**config.mk**
```make
export PLATFORM = ihp-sg13g2
export DESIGN_NAME = rglib_rotate_clk_mon
export DESIGN_NICKNAME = d
export VERILOG_FILES = /design/src/rtl/rglib_rotate_clk_mon.sv
export SDC_FILE = /design/constraint.sdc
export NUM_CORES = 1
export LEC_CHECK = 0
export BUFFER_PORTS_ARGS = -buffer_cell sg13g2_buf_2
export CORE_MARGIN = 24
export CORE_UTILIZATION = 56
export DETAILED_ROUTE_END_ITERATION = 12
export PLACE_DENSITY = 0.94
export SLEW_MARGIN = 40
export SYNTH_ARGS = -nofsm -noshare
export SYNTH_HDL_FRONTEND = slang
export SYNTH_SLANG_ARGS = --single-unit
```
**constraint.sdc**
```tcl
create_clock -name clk -period 1.9 [get_ports clk]
set_clock_uncertainty 0.2 [all_clocks]
set_input_delay 0.38 -clock clk [delete_from_list [all_inputs] [get_ports clk]]
set_output_delay 0.38 -clock clk [all_outputs]
set_load 0.1 [all_outputs]
```
**src/rtl/rglib_rotate_clk_mon.sv**
```systemverilog
// Clock monitor: measures period and high time of mon_in in clk cycles, flags
// out-of-window periods and detects a stopped clock. Optional input synchronizer: RGLIB_ROTATE_CLK_MON_SYNC_EN.
module rglib_rotate_clk_mon #(
    parameter int CNT_W       = 16,
    parameter int SYNC_STAGES = 2
) (
    input  logic             clk,
    input  logic             rst,
    input  logic             en,
    input  logic             mon_in,
    input  logic [CNT_W-1:0] min_period,
    input  logic [CNT_W-1:0] max_period,
    input  logic [CNT_W-1:0] timeout,
    input  logic             clr,
    output logic [CNT_W-1:0] period,
    output logic [CNT_W-1:0] high_time,
    output logic             period_vld,
    output logic             too_fast,
    output logic             too_slow,
    output logic             stopped
);

    typedef enum logic [1:0] {IDLE, ACQUIRE, MEASURE, STOPPED} state_t;

    localparam logic [CNT_W-1:0] CNT_ONE = {{(CNT_W-1){1'b0}}, 1'b1};

    if (SYNC_STAGES < 2) begin : g_sync_stages_check
        $error("SYNC_STAGES must be at least 2");
    end

    state_t           state, state_n;
    logic [CNT_W-1:0] cnt, cnt_n, cnt_inc;
    logic [CNT_W-1:0] period_n, high_time_n;
    logic             period_vld_n, too_fast_n, too_slow_n;
    logic             s, s_q, rise, fall;

`ifdef RGLIB_ROTATE_CLK_MON_SYNC_EN
    logic [SYNC_STAGES-1:0] sync;

    always_ff @(posedge clk) begin
        if (rst) begin
            sync <= '0;
        end else begin
            sync <= {sync[SYNC_STAGES-2:0], mon_in};
        end
    end

    assign s = sync[SYNC_STAGES-1];
`else
    assign s = mon_in;
`endif

    assign rise    = s & ~s_q;
    assign fall    = ~s & s_q;
    assign cnt_inc = (cnt == {CNT_W{1'b1}}) ? cnt : cnt + CNT_ONE;
    assign stopped = (state == STOPPED);

    always_comb begin
        state_n      = state;
        cnt_n        = cnt;
        period_n     = period;
        high_time_n  = high_time;
        period_vld_n = 1'b0;
        // A set in the same cycle as clr overrides the clear below.
        too_fast_n   = too_fast & ~clr;
        too_slow_n   = too_slow & ~clr;
        if (!en) begin
            state_n = IDLE;
            cnt_n   = '0;
        end else begin
            case (state)
                IDLE: begin
                    cnt_n   = '0;
                    state_n = ACQUIRE;
                end
                ACQUIRE: begin
                    if (rise) begin
                        cnt_n   = CNT_ONE;
                        state_n = MEASURE;
                    end
                end
                MEASURE: begin
                    cnt_n = cnt_inc;
                    if (rise) begin
                        period_n     = cnt;
                        period_vld_n = 1'b1;
                        cnt_n        = CNT_ONE;
                        if (cnt < min_period) too_fast_n = 1'b1;
                        if (cnt > max_period) too_slow_n = 1'b1;
                    end else if (fall) begin
                        high_time_n = cnt;
                    end else if (cnt >= timeout) begin
                        state_n = STOPPED;
                    end
                end
                STOPPED: begin
                    if (rise) begin
                        cnt_n   = CNT_ONE;
                        state_n = MEASURE;
                    end
                end
                default: state_n = IDLE;
            endcase
        end
    end

    always_ff @(posedge clk) begin
        if (rst) begin
            state      <= IDLE;
            cnt        <= '0;
            period     <= '0;
            high_time  <= '0;
            period_vld <= 1'b0;
            too_fast   <= 1'b0;
            too_slow   <= 1'b0;
            s_q        <= 1'b0;
        end else begin
            state      <= state_n;
            cnt        <= cnt_n;
            period     <= period_n;
            high_time  <= high_time_n;
            period_vld <= period_vld_n;
            too_fast   <= too_fast_n;
            too_slow   <= too_slow_n;
            s_q        <= s;
        end
    end

endmodule

```
==> out/summary.log, run 1 <==
INFO  layout         layout.core_utilization=70.5%
INFO  worst_setup_path critPathKind=reg -> reg
INFO  floorplanning  dieArea=24300squm
INFO  routing        drt_first_pass_iters=4
INFO  sta            max_clock_freq=580MHz
INFO  power_and_ir_drop switching_share=15.3%
INFO  yosys          synth_most_common_cell=sg13g2_nand2_1
INFO  layout         area.sequential=2650squm
INFO  cts            numCtsBuffers=9
INFO  yosys          netlist-cell-type-count=34
INFO  layout         multi_input_area=3360squm
INFO  cts            path_clk_slew=50ps
INFO  grt            grt_antenna_before_repair=0
INFO  routing        wire_per_inst=26.3um
INFO  sta            worst_slack=176ps
INFO  power_and_ir_drop power.leakage=237nW
INFO  run_status     status=finished clean
INFO  cts            post_cts_resized=0
INFO  worst_setup_path cp_capture_type=flop
INFO  yosys          cells_after_synth=475
INFO  grt            grt_start_max_net_pins=9
INFO  routing        via_per_inst=6.10
INFO  sta            final_critical_path_required_period=1720ps
INFO  cts            postCtsSetupRepairBufs=0
INFO  cts            cts_hold_buf=0
INFO  power_and_ir_drop combinationalPowerShare=6.7%
INFO  yosys          synth_sequential_area_ratio=40.6%
INFO  flow_run       drv.max_cap_violation_count=0
INFO  sta            report.final.slew_viol_count=0
INFO  sta            setup_viol_count_final=0
INFO  power_and_ir_drop netSwitchingPower=0.000321W
INFO  power_and_ir_drop seq_power_share=73.3%
INFO  placed_design  portBuffers=88
INFO  placed_design  worst_slack_at_placement=192ps
INFO  layout         number_of_nets_in_the_layout=682
INFO  hold_path      hp_class=in -> reg
INFO  power_and_ir_drop ir_drop_worst_vdd=10200uV
INFO  yosys          synth.area.top_cells=sg13g2_dfrbpq_1, sg13g2_nand2_1, sg13g2_a21oi_1
INFO  grt            grt_remaining_overflow=0
INFO  power_and_ir_drop power_density=271nW/um^2
INFO  power_and_ir_drop total_power=0.00210W
INFO  yosys          netlist.area_leader.share=40.6%
INFO  floorplanning  io_pins=89
INFO  worst_setup_path setup.worst_path.start_class=flop
INFO  cts            cts.root.buffer_cell=sg13g2_buf_4
INFO  power_and_ir_drop p_clk_share=20.0%
INFO  floorplanning  floorplan.die.width=156um
INFO  sta            timing.final.hold_violations=0
INFO  sta            worst_hold_slack=99.4ps
INFO  routing        routed_wirelength=16.6mm
INFO  sta            rsz_0062_raised_after_global_routing=no
INFO  routing        initialDrtViolationCount=278
INFO  yosys          synth_top_flop_cell=sg13g2_dfrbpq_1
INFO  yosys          yosys-top-cells-count=sg13g2_nand2_1, sg13g2_a21oi_1, sg13g2_dfrbpq_1, sg13g2_nand2b_1, sg13g2_o21ai_1
INFO  yosys          yosysWarnings=1
INFO  floorplanning  floorplan.die.height=156um
INFO  cts            ctsLongestPathBuffers=2
INFO  worst_setup_path worstPathMaxFanout=7
INFO  layout         fillers=549
INFO  grt            global_route_wire_length_before_repair=25.1mm
INFO  layout         final_layout_size_suffix_gt1_share=16.4%
INFO  sta            worst_slew_margin_rel=88.9%
INFO  grt            grt.total_usage=9.21%
INFO  cts            tritoncts=built
INFO  grt            via_count_of_the_first_global_routing_pass=3733
INFO  routing        final_antenna_net_count=0
INFO  floorplanning  placementRows=27
INFO  floorplanning  placeableCoreArea=11000squm
INFO  yosys          post_synth_instance_area=6520squm
INFO  cts            htreeDepth=3
INFO  yosys          postSynthRegisterBits=54
INFO  placed_design  place_congestion=0.553
INFO  layout         syn_to_final_growth=18.6%
INFO  worst_setup_path worst_ep_required_time=1780ps
INFO  yosys          synth.largest_area_cell=sg13g2_dfrbpq_1
INFO  power_and_ir_drop p_int=0.00177W
INFO  layout         count_of_antenna_diodes_in_the_layout=0
INFO  routing        via_count=3834
INFO  cts            cts.sinks=54
INFO  floorplanning  floorplan.initialDensity=59.4%
INFO  placed_design  post-dp-hpwl=13.7mm
INFO  sta            worstMarginPinSlew=277ps
INFO  sta            min_period_over_period=90.7%
INFO  worst_setup_path critical_path_arrival=1600ps
INFO  routing        drc=0
INFO  cts            clkLatencyLatePin=240ps
INFO  floorplanning  tap-cell-count=0
INFO  sta            final.setup.tns=0ps
INFO  sta            drv_fanout=0
INFO  worst_setup_path timing.reg2reg.setup_slack=180ps
INFO  yosys          synthesis.area_per_instance=13.7squm
==> placed cells by master (no fill, tap or decap), drive strengths merged, types with 2 or more instances in the layout <==
master and count:
nor4 9, nand2b 35, nand4 7, nand3 15, tiehi 54, and3 2, nor2 15, a221oi 12
nor3 9, or2 8, xnor2 4, o21ai 35, dfrbpq 54, nor2b 23, a22oi 4, or4 2
a21oi 57, inv 24, xor2 9, and2 9, nand3b 6, a21o 5, buf 135, nand2 93
==> critical path, cell delays in order (launching register included) <==
cell and delay (ps):
sg13g2_dfrbpq_1 200, sg13g2_buf_1 150, sg13g2_nand4_1 290, sg13g2_nor4_2 200
sg13g2_buf_1 160, sg13g2_nand2b_1 110, sg13g2_nand2b_1 100, sg13g2_a221oi_1 170
==> metrics by stage <==
step | cell area (sq um) | cells
floorplan | 6900 | 528
global placement | 7590 | 618
detailed placement | 7590 | 618
CTS | 7730 | 629
global route | 7730 | 629
finish | 7730 | 629
==> area by class of cell <==
class / count / area share (%)
multi-input cells: 362 / 43.4
flip-flops and latches: 54 / 34.2
repair buffers: 126 / 13.9
tie cells: 54 / 5.07
clock buffers: 9 / 1.69
inverters: 22 / 1.55
clock inverters: 2 / 0.141
==> kinds of logic (layout without fill, tap and decap cells) <==
group	count (synthesis)	in the layout	share of synthesized area, %
XOR/XNOR	13	13	2.89
other	1	54	0.111
AND/OR/NAND/NOR	235	235	31.2
flip-flops	54	54	40.6
AO/OA/AOI/OAI	113	113	17.1
multiplexers	1	1	0.278
buffers and inverters	58	159	7.79
==> final timing paths <==
kind / from / to / cells past startpoint
max: cnt[1] / cnt[15] / 7
min: rst / s_q / 2
max reg2reg: cnt[1] / cnt[15] / 7
min reg2reg: high_time[5] / high_time[5] / 2
==> sequential cells by signal, indices dropped and copies added, names as in the netlist <==
| name | count |
|---|---|
| cnt | 16 |
| high_time | 16 |
| period | 16 |
| state | 2 |
| period_vld | 1 |
| s_q | 1 |
| too_fast | 1 |
| too_slow | 1 |
==> power by group through the flow <==
stage | logic [W] | registers, W | clock network (W)
2_1_floorplan | 0.0000782 | 0.00156 | 0
5_1_grt | 0.000153 | 0.00153 | 0.000468
6_report | 0.000140 | 0.00154 | 0.000419
3_3_place_gp | 0.000130 | 0.00156 | 0
3_5_place_dp | 0.000134 | 0.00156 | 0
4_1_cts | 0.000135 | 0.00154 | 0.000426
==> metal layers <==
metal,wire length [um],track usage (%)
Metal2,7990,22.6
Metal3,7290,14.4
Metal4,1250,0.868
Metal5,36,0
No activity file was read; power rests on OpenSTA's default activity.
==> run 2: changes to the inputs <==
--- a/config.mk
+++ b/config.mk
@@ -10,6 +10,7 @@
 export CORE_UTILIZATION = 56
 export DETAILED_ROUTE_END_ITERATION = 12
 export PLACE_DENSITY = 0.94
+export SETUP_SLACK_MARGIN = 0.2
 export SLEW_MARGIN = 40
 export SYNTH_ARGS = -nofsm -noshare
 export SYNTH_HDL_FRONTEND = slang
==> run 2 against run 1 <==
Hold slack lost 6.8 ps. Cell count grew 0.95%. Setup slack gained 95 ps. Register-to-register slack gained 95 ps. Critical path depth grew 1. Via count grew 0.57%. Combinational power is essentially flat. Total power is essentially flat. Sequential power is essentially flat. Die area is the same. First-iteration DRC count grew 18%. Highest routed layer unchanged.
==> out/summary.log, run 2 (same netlist as run 1, synthesis figures left out) <==
INFO  routing        routed_wirelength=16.6mm
INFO  layout         postLayoutCellArea=7790squm
INFO  floorplanning  floorplan.die.height=156um
INFO  sta            setup_viol_count_final=0
INFO  floorplanning  io_pins=89
INFO  sta            worstMarginPinSlew=261ps
INFO  worst_setup_path critPathTopFamily=simple AND/OR/NAND/NOR gates
INFO  floorplanning  floorplan.die.width=156um
INFO  cts            cts.sinks=54
INFO  worst_setup_path setup.worst_path.start_class=flop
INFO  routing        wire_per_inst=26.2um
INFO  layout         fillers=541
INFO  routing        final_antenna_net_count=0
INFO  routing        via_count=3856
INFO  sta            worst_slew_margin_rel=89.6%
INFO  worst_setup_path worstPathMaxFanout=5
INFO  floorplanning  placementRows=27
INFO  grt            global_route_wire_length_before_repair=25.1mm
INFO  floorplanning  dieArea=24300squm
INFO  layout         syn_to_final_growth=19.5%
INFO  cts            clkLatencyLatePin=240ps
INFO  sta            final.setup.tns=0ps
INFO  cts            cts_hold_buf=0
INFO  sta            rsz_0062_raised_after_global_routing=no
INFO  floorplanning  placeableCoreArea=11000squm
INFO  placed_design  portBuffers=88
INFO  layout         final_layout_size_suffix_gt1_share=17.6%
INFO  cts            cts.root.buffer_cell=sg13g2_buf_4
INFO  grt            grt_antenna_before_repair=0
INFO  power_and_ir_drop ir_drop_worst_vdd=6820uV
INFO  cts            ctsLongestPathBuffers=2
INFO  placed_design  post-dp-hpwl=13.7mm
INFO  sta            drv_fanout=0
INFO  routing        drt_first_pass_iters=4
INFO  routing        via_per_inst=6.07
INFO  sta            timing.final.hold_violations=0
INFO  sta            min_period_over_period=85.7%
INFO  worst_setup_path cp_capture_type=flop
INFO  worst_setup_path critical-path-slowest-cell=sg13g2_or4_1
INFO  worst_setup_path critical_path.max_stage_delay=260ps
INFO  grt            grt_remaining_overflow=0
INFO  layout         number_of_nets_in_the_layout=688
INFO  cts            htreeDepth=3
INFO  sta            worst_hold_slack=92.6ps
INFO  worst_setup_path critical_path_arrival=1540ps
INFO  cts            path_clk_slew=50ps
INFO  layout         top_regs=cnt x16, high_time x16, period x16
INFO  layout         layout.cells.most_common=sg13g2_buf_2
INFO  placed_design  worst_slack_at_placement=192ps
INFO  flow_run       drv.max_cap_violation_count=0
INFO  worst_setup_path critPathKind=reg -> reg
INFO  power_and_ir_drop power.leakage=236nW
INFO  worst_setup_path path_buf_inv=2
INFO  cts            tritoncts=built
INFO  layout         mostFrequentLayoutCells=sg13g2_buf_2, sg13g2_nand2_1, sg13g2_a21oi_1
INFO  sta            max_clock_freq=614MHz
INFO  floorplanning  tap-cell-count=0
INFO  worst_setup_path worst_ep_required_time=1810ps
INFO  routing        initialDrtViolationCount=329
INFO  cts            numCtsBuffers=9
INFO  sta            report.final.slew_viol_count=0
INFO  routing        drc=0
INFO  worst_setup_path critical_path.cell_chain=and4_1 > nand4_1 > buf_2 > or4_1 > buf_1 > a21oi_1 > o21ai_1 > a21oi_1
INFO  grt            grt_start_max_net_pins=9
INFO  placed_design  place_congestion=0.553
INFO  hold_path      hp_class=in -> reg
INFO  floorplanning  floorplan.initialDensity=59.4%
INFO  power_and_ir_drop total_power=0.00210W
INFO  run_status     status=finished clean
INFO  grt            grt.total_usage=9.21%
INFO  sta            worst_slack=272ps
INFO  layout         count_of_antenna_diodes_in_the_layout=0
INFO  grt            via_count_of_the_first_global_routing_pass=3733
INFO  placed_design  placed_cell_area=7590squm
INFO  sta            final_critical_path_required_period=1630ps
INFO  power_and_ir_drop power_density=269nW/um^2
INFO  worst_setup_path critical_path.most_common_cell=sg13g2_a21oi_1
-- run 2: cell types whose count changed in the layout (fill, tap and decap cells not counted) --
cell and delta:
sg13g2_buf_1 -1, sg13g2_dfrbpq_2 +2, sg13g2_buf_2 +7, sg13g2_dfrbpq_1 -2
-- run 2: worst register-to-register path: stages, from the launching register on --
cell             delay (ps)
sg13g2_dfrbpq_1         220
sg13g2_and4_1           200
sg13g2_nand4_1          130
sg13g2_buf_2            120
sg13g2_or4_1            260
sg13g2_buf_1            120
sg13g2_a21oi_1           90
sg13g2_o21ai_1           70
sg13g2_a21oi_1           90
-- run 2: worst paths after layout --
check	slack, ps	to	cells after the start	startpoint
worst max register to register	270	cnt[1]	8	cnt[2]
worst min-delay path	90	s_q	2	rst
worst min register to register	110	high_time[5]	2	high_time[5]
worst max-delay path	270	cnt[1]	8	cnt[2]
-- run 2: power by group --
group | internal (W) | switching, W | total, W
sequential | 0.00153 | 0.00000231 | 0.00154
combinational | 0.0000625 | 0.0000777 | 0.000140
clock | 0.000178 | 0.000242 | 0.000420
total | 0.00177 | 0.000322 | 0.00210
-- run 2: timing repair --
| item | in CTS | in global routing |
|---|---|---|
| setup endpoints to repair | 0 | 16 |
| resized for setup | 0 | 7 |
| setup buffers | 0 | 6 |
-- run 2: routing by layer --
layer	vias to the layer above	wire, um	track usage [%]
Metal1	1908	-	-
Metal2	1746	7980	22.6
Metal3	196	7350	14.4
Metal4	6	1290	0.868
Metal5	-	24	0
-- run 2: through the flow --
| step | utilization (%) | instances |
|---|---|---|
| floorplan | - | 528 |
| global placement | 69.2 | 618 |
| detailed placement | 69.2 | 618 |
| CTS | 70.5 | 629 |
| global route | 71.0 | 635 |
| finish | 71.0 | 635 |
-- run 2: cell type report --
class	count	area [sq um]	area share, %
Clock buffer	9	131	1.68
Clock inverter	2	10.9	0.140
Inverter	22	120	1.54
Multi-Input combinational cell	362	3360	43.1
Sequential cell	54	2650	34.0
Tie cell	54	392	5.03
Timing Repair Buffer	132	1130	14.5
==> run 3: changes to the inputs <==
--- a/config.mk
+++ b/config.mk
@@ -6,6 +6,7 @@
 export NUM_CORES = 1
 export LEC_CHECK = 0
 export BUFFER_PORTS_ARGS = -buffer_cell sg13g2_buf_2
+export CORE_ASPECT_RATIO = 1.5
 export CORE_MARGIN = 24
 export CORE_UTILIZATION = 56
 export DETAILED_ROUTE_END_ITERATION = 12
==> run 3 against run 2 <==
Setup slack worse by 54 ps. Via count is 3.8% higher. Hold slack better by 13 ps. Combinational power hardly changed. Register-to-register slack worse by 50 ps. Count of clock-buffer cells in the layout stayed put. Largest cell class unchanged.
==> out/summary.log, run 3 (same netlist as run 1, synthesis figures left out) <==
INFO  floorplanning  placementRows=34
INFO  power_and_ir_drop combinationalPowerShare=6.8%
INFO  cts            cts.root.buffer_cell=sg13g2_buf_4
INFO  worst_setup_path critical_path.cell_chain=and2_1 > nand4_1 > or4_1 > buf_1 > buf_1 > a21oi_1 > o21ai_1 > a21oi_1
INFO  placed_design  portBuffers=88
INFO  grt            global_route_wire_length_before_repair=26.0mm
INFO  routing        via_per_inst=6.20
INFO  power_and_ir_drop p_clk_share=20.1%
INFO  grt            grt_antenna_before_repair=0
INFO  floorplanning  placeableCoreArea=11300squm
INFO  routing        drc=0
INFO  layout         final_layout_size_suffix_gt1_share=17.5%
INFO  routing        wire_per_inst=26.5um
INFO  layout         number_of_nets_in_the_layout=699
INFO  cts            path_clk_slew=60ps
INFO  worst_setup_path setup.worst_path.start_class=flop
INFO  routing        final_antenna_net_count=0
INFO  sta            worstMarginPinSlew=390ps
INFO  worst_setup_path cp_capture_type=flop
INFO  placed_design  placedCellCount=623
INFO  power_and_ir_drop power.leakage=253nW
INFO  power_and_ir_drop power_density=266nW/um^2
INFO  sta            setup_viol_count_final=0
INFO  cts            cts.sinks=54
INFO  cts            clkLatencyLatePin=240ps
INFO  sta            drv_fanout=0
INFO  grt            grt_remaining_overflow=0
INFO  sta            rsz_0062_raised_after_global_routing=no
INFO  sta            final.setup.tns=0ps
INFO  layout         top_regs=cnt x16, high_time x16, period x16
INFO  cts            htreeDepth=3
INFO  power_and_ir_drop p_int=0.00178W
INFO  floorplanning  floorplan.die.width=136um
INFO  sta            worst_slew_margin_rel=84.4%
INFO  power_and_ir_drop seq_power_share=73.1%
INFO  layout         syn_to_final_growth=21.3%
INFO  sta            report.final.slew_viol_count=0
INFO  routing        routed_wirelength=17.1mm
INFO  worst_setup_path worst_ep_required_time=1800ps
INFO  worst_setup_path critPathKind=reg -> reg
INFO  flow_run       drv.max_cap_violation_count=0
INFO  floorplanning  floorplan.initialDensity=57.7%
INFO  cts            ctsLongestPathBuffers=2
INFO  worst_setup_path critical_path_arrival=1580ps
INFO  routing        via_count=4002
INFO  grt            via_count_of_the_first_global_routing_pass=3836
INFO  sta            min_period_over_period=88.6%
INFO  floorplanning  io_pins=89
INFO  cts            cts_hold_buf=0
INFO  routing        initialDrtViolationCount=414
INFO  run_status     status=finished clean
INFO  floorplanning  floorplan.die.height=180um
INFO  worst_setup_path critical_path.max_stage_delay=290ps
INFO  routing        drt_first_pass_iters=5
INFO  worst_setup_path critical-path-slowest-cell=sg13g2_or4_1
INFO  grt            grt.total_usage=9.50%
INFO  power_and_ir_drop switching_share=15.5%
INFO  layout         count_of_antenna_diodes_in_the_layout=0
INFO  power_and_ir_drop ir_drop_worst_vdd=6000uV
INFO  power_and_ir_drop netSwitchingPower=0.000325W
INFO  grt            grt_start_max_net_pins=9
INFO  hold_path      hp_class=reg -> reg
INFO  placed_design  place_congestion=0.554
INFO  cts            numCtsBuffers=9
INFO  floorplanning  dieArea=24500squm
INFO  layout         mostFrequentLayoutCells=sg13g2_buf_2, sg13g2_nand2_1, sg13g2_a21oi_1
INFO  sta            timing.final.hold_violations=0
INFO  placed_design  post-dp-hpwl=14.0mm
INFO  layout         layout.cells.non_filler=646
INFO  cts            tritoncts=built
INFO  sta            max_clock_freq=594MHz
INFO  layout         layout.cells.most_common=sg13g2_buf_2
INFO  worst_setup_path worstPathMaxFanout=5
INFO  layout         fillers=548
INFO  floorplanning  tap-cell-count=0
INFO  sta            final_critical_path_required_period=1680ps
## run 3: cell count changes in the layout (fill, tap and decap cells not counted), sizes merged
cell	change
buf	+11
## run 3: path summary, 6_finish.rpt
path,start,end,slack (ps),cells past startpoint
max,cnt[12],cnt[1],220,8
min,period[15],period[15],110,2
max reg2reg,cnt[12],cnt[1],220,8
min reg2reg,period[15],period[15],110,2
## run 3: repair_timing
action	in CTS	in global routing
gates resized for setup	0	7
setup endpoints to repair	8	17
setup buffers	3	9
hold endpoints to repair	0	0
pin swaps	2	5
## run 3: layer usage
metal | GRT usage [%] | wire (um)
Metal4 | 1.18 | 1810
Metal3 | 13.6 | 6800
Metal5 | 0 | 50
Metal2 | 24.3 | 8460
## run 3: area by class of cell
class | count | area (sq um) | area share [%]
Clock buffer | 9 | 131 | 1.65
Clock inverter | 2 | 10.9 | 0.138
Inverter | 22 | 120 | 1.51
Multi-Input combinational cell | 362 | 3370 | 42.7
Sequential cell | 54 | 2650 | 33.5
Tie cell | 54 | 392 | 4.96
Timing Repair Buffer | 143 | 1230 | 15.5
## run 3: power groups by stage
stage	combinational (W)	clock [W]	sequential (W)
floorplan	0.0000782	0	0.00156
global placement	0.000130	0	0.00156
detailed placement	0.000136	0	0.00156
CTS	0.000137	0.000423	0.00154
global route	0.000156	0.000468	0.00153
finish	0.000142	0.000422	0.00154
## run 3: per-stage QoR
stage	total power (W)	utilization, %	cell area (sq um)	setup WS [ps]	hold WS [ps]
after floorplan	0.00164	-	6900	316	101
after global placement	0.00169	67.8	7650	244	86.9
after detailed placement	0.00170	67.8	7650	146	91.9
after CTS	0.00210	69.2	7810	217	92.6
after global routing	0.00216	70.0	7910	155	91.5
final	0.00210	70.0	7910	217	105
## run 3: worst max-delay path, delay by kind of cell, from the launching register on
family / cells / cell delay, ps
and+or+nand+nor: 3 / 640
AOI/OAI and AO/OA: 3 / 270
DFF: 1 / 260
buffers and inverters: 2 / 180
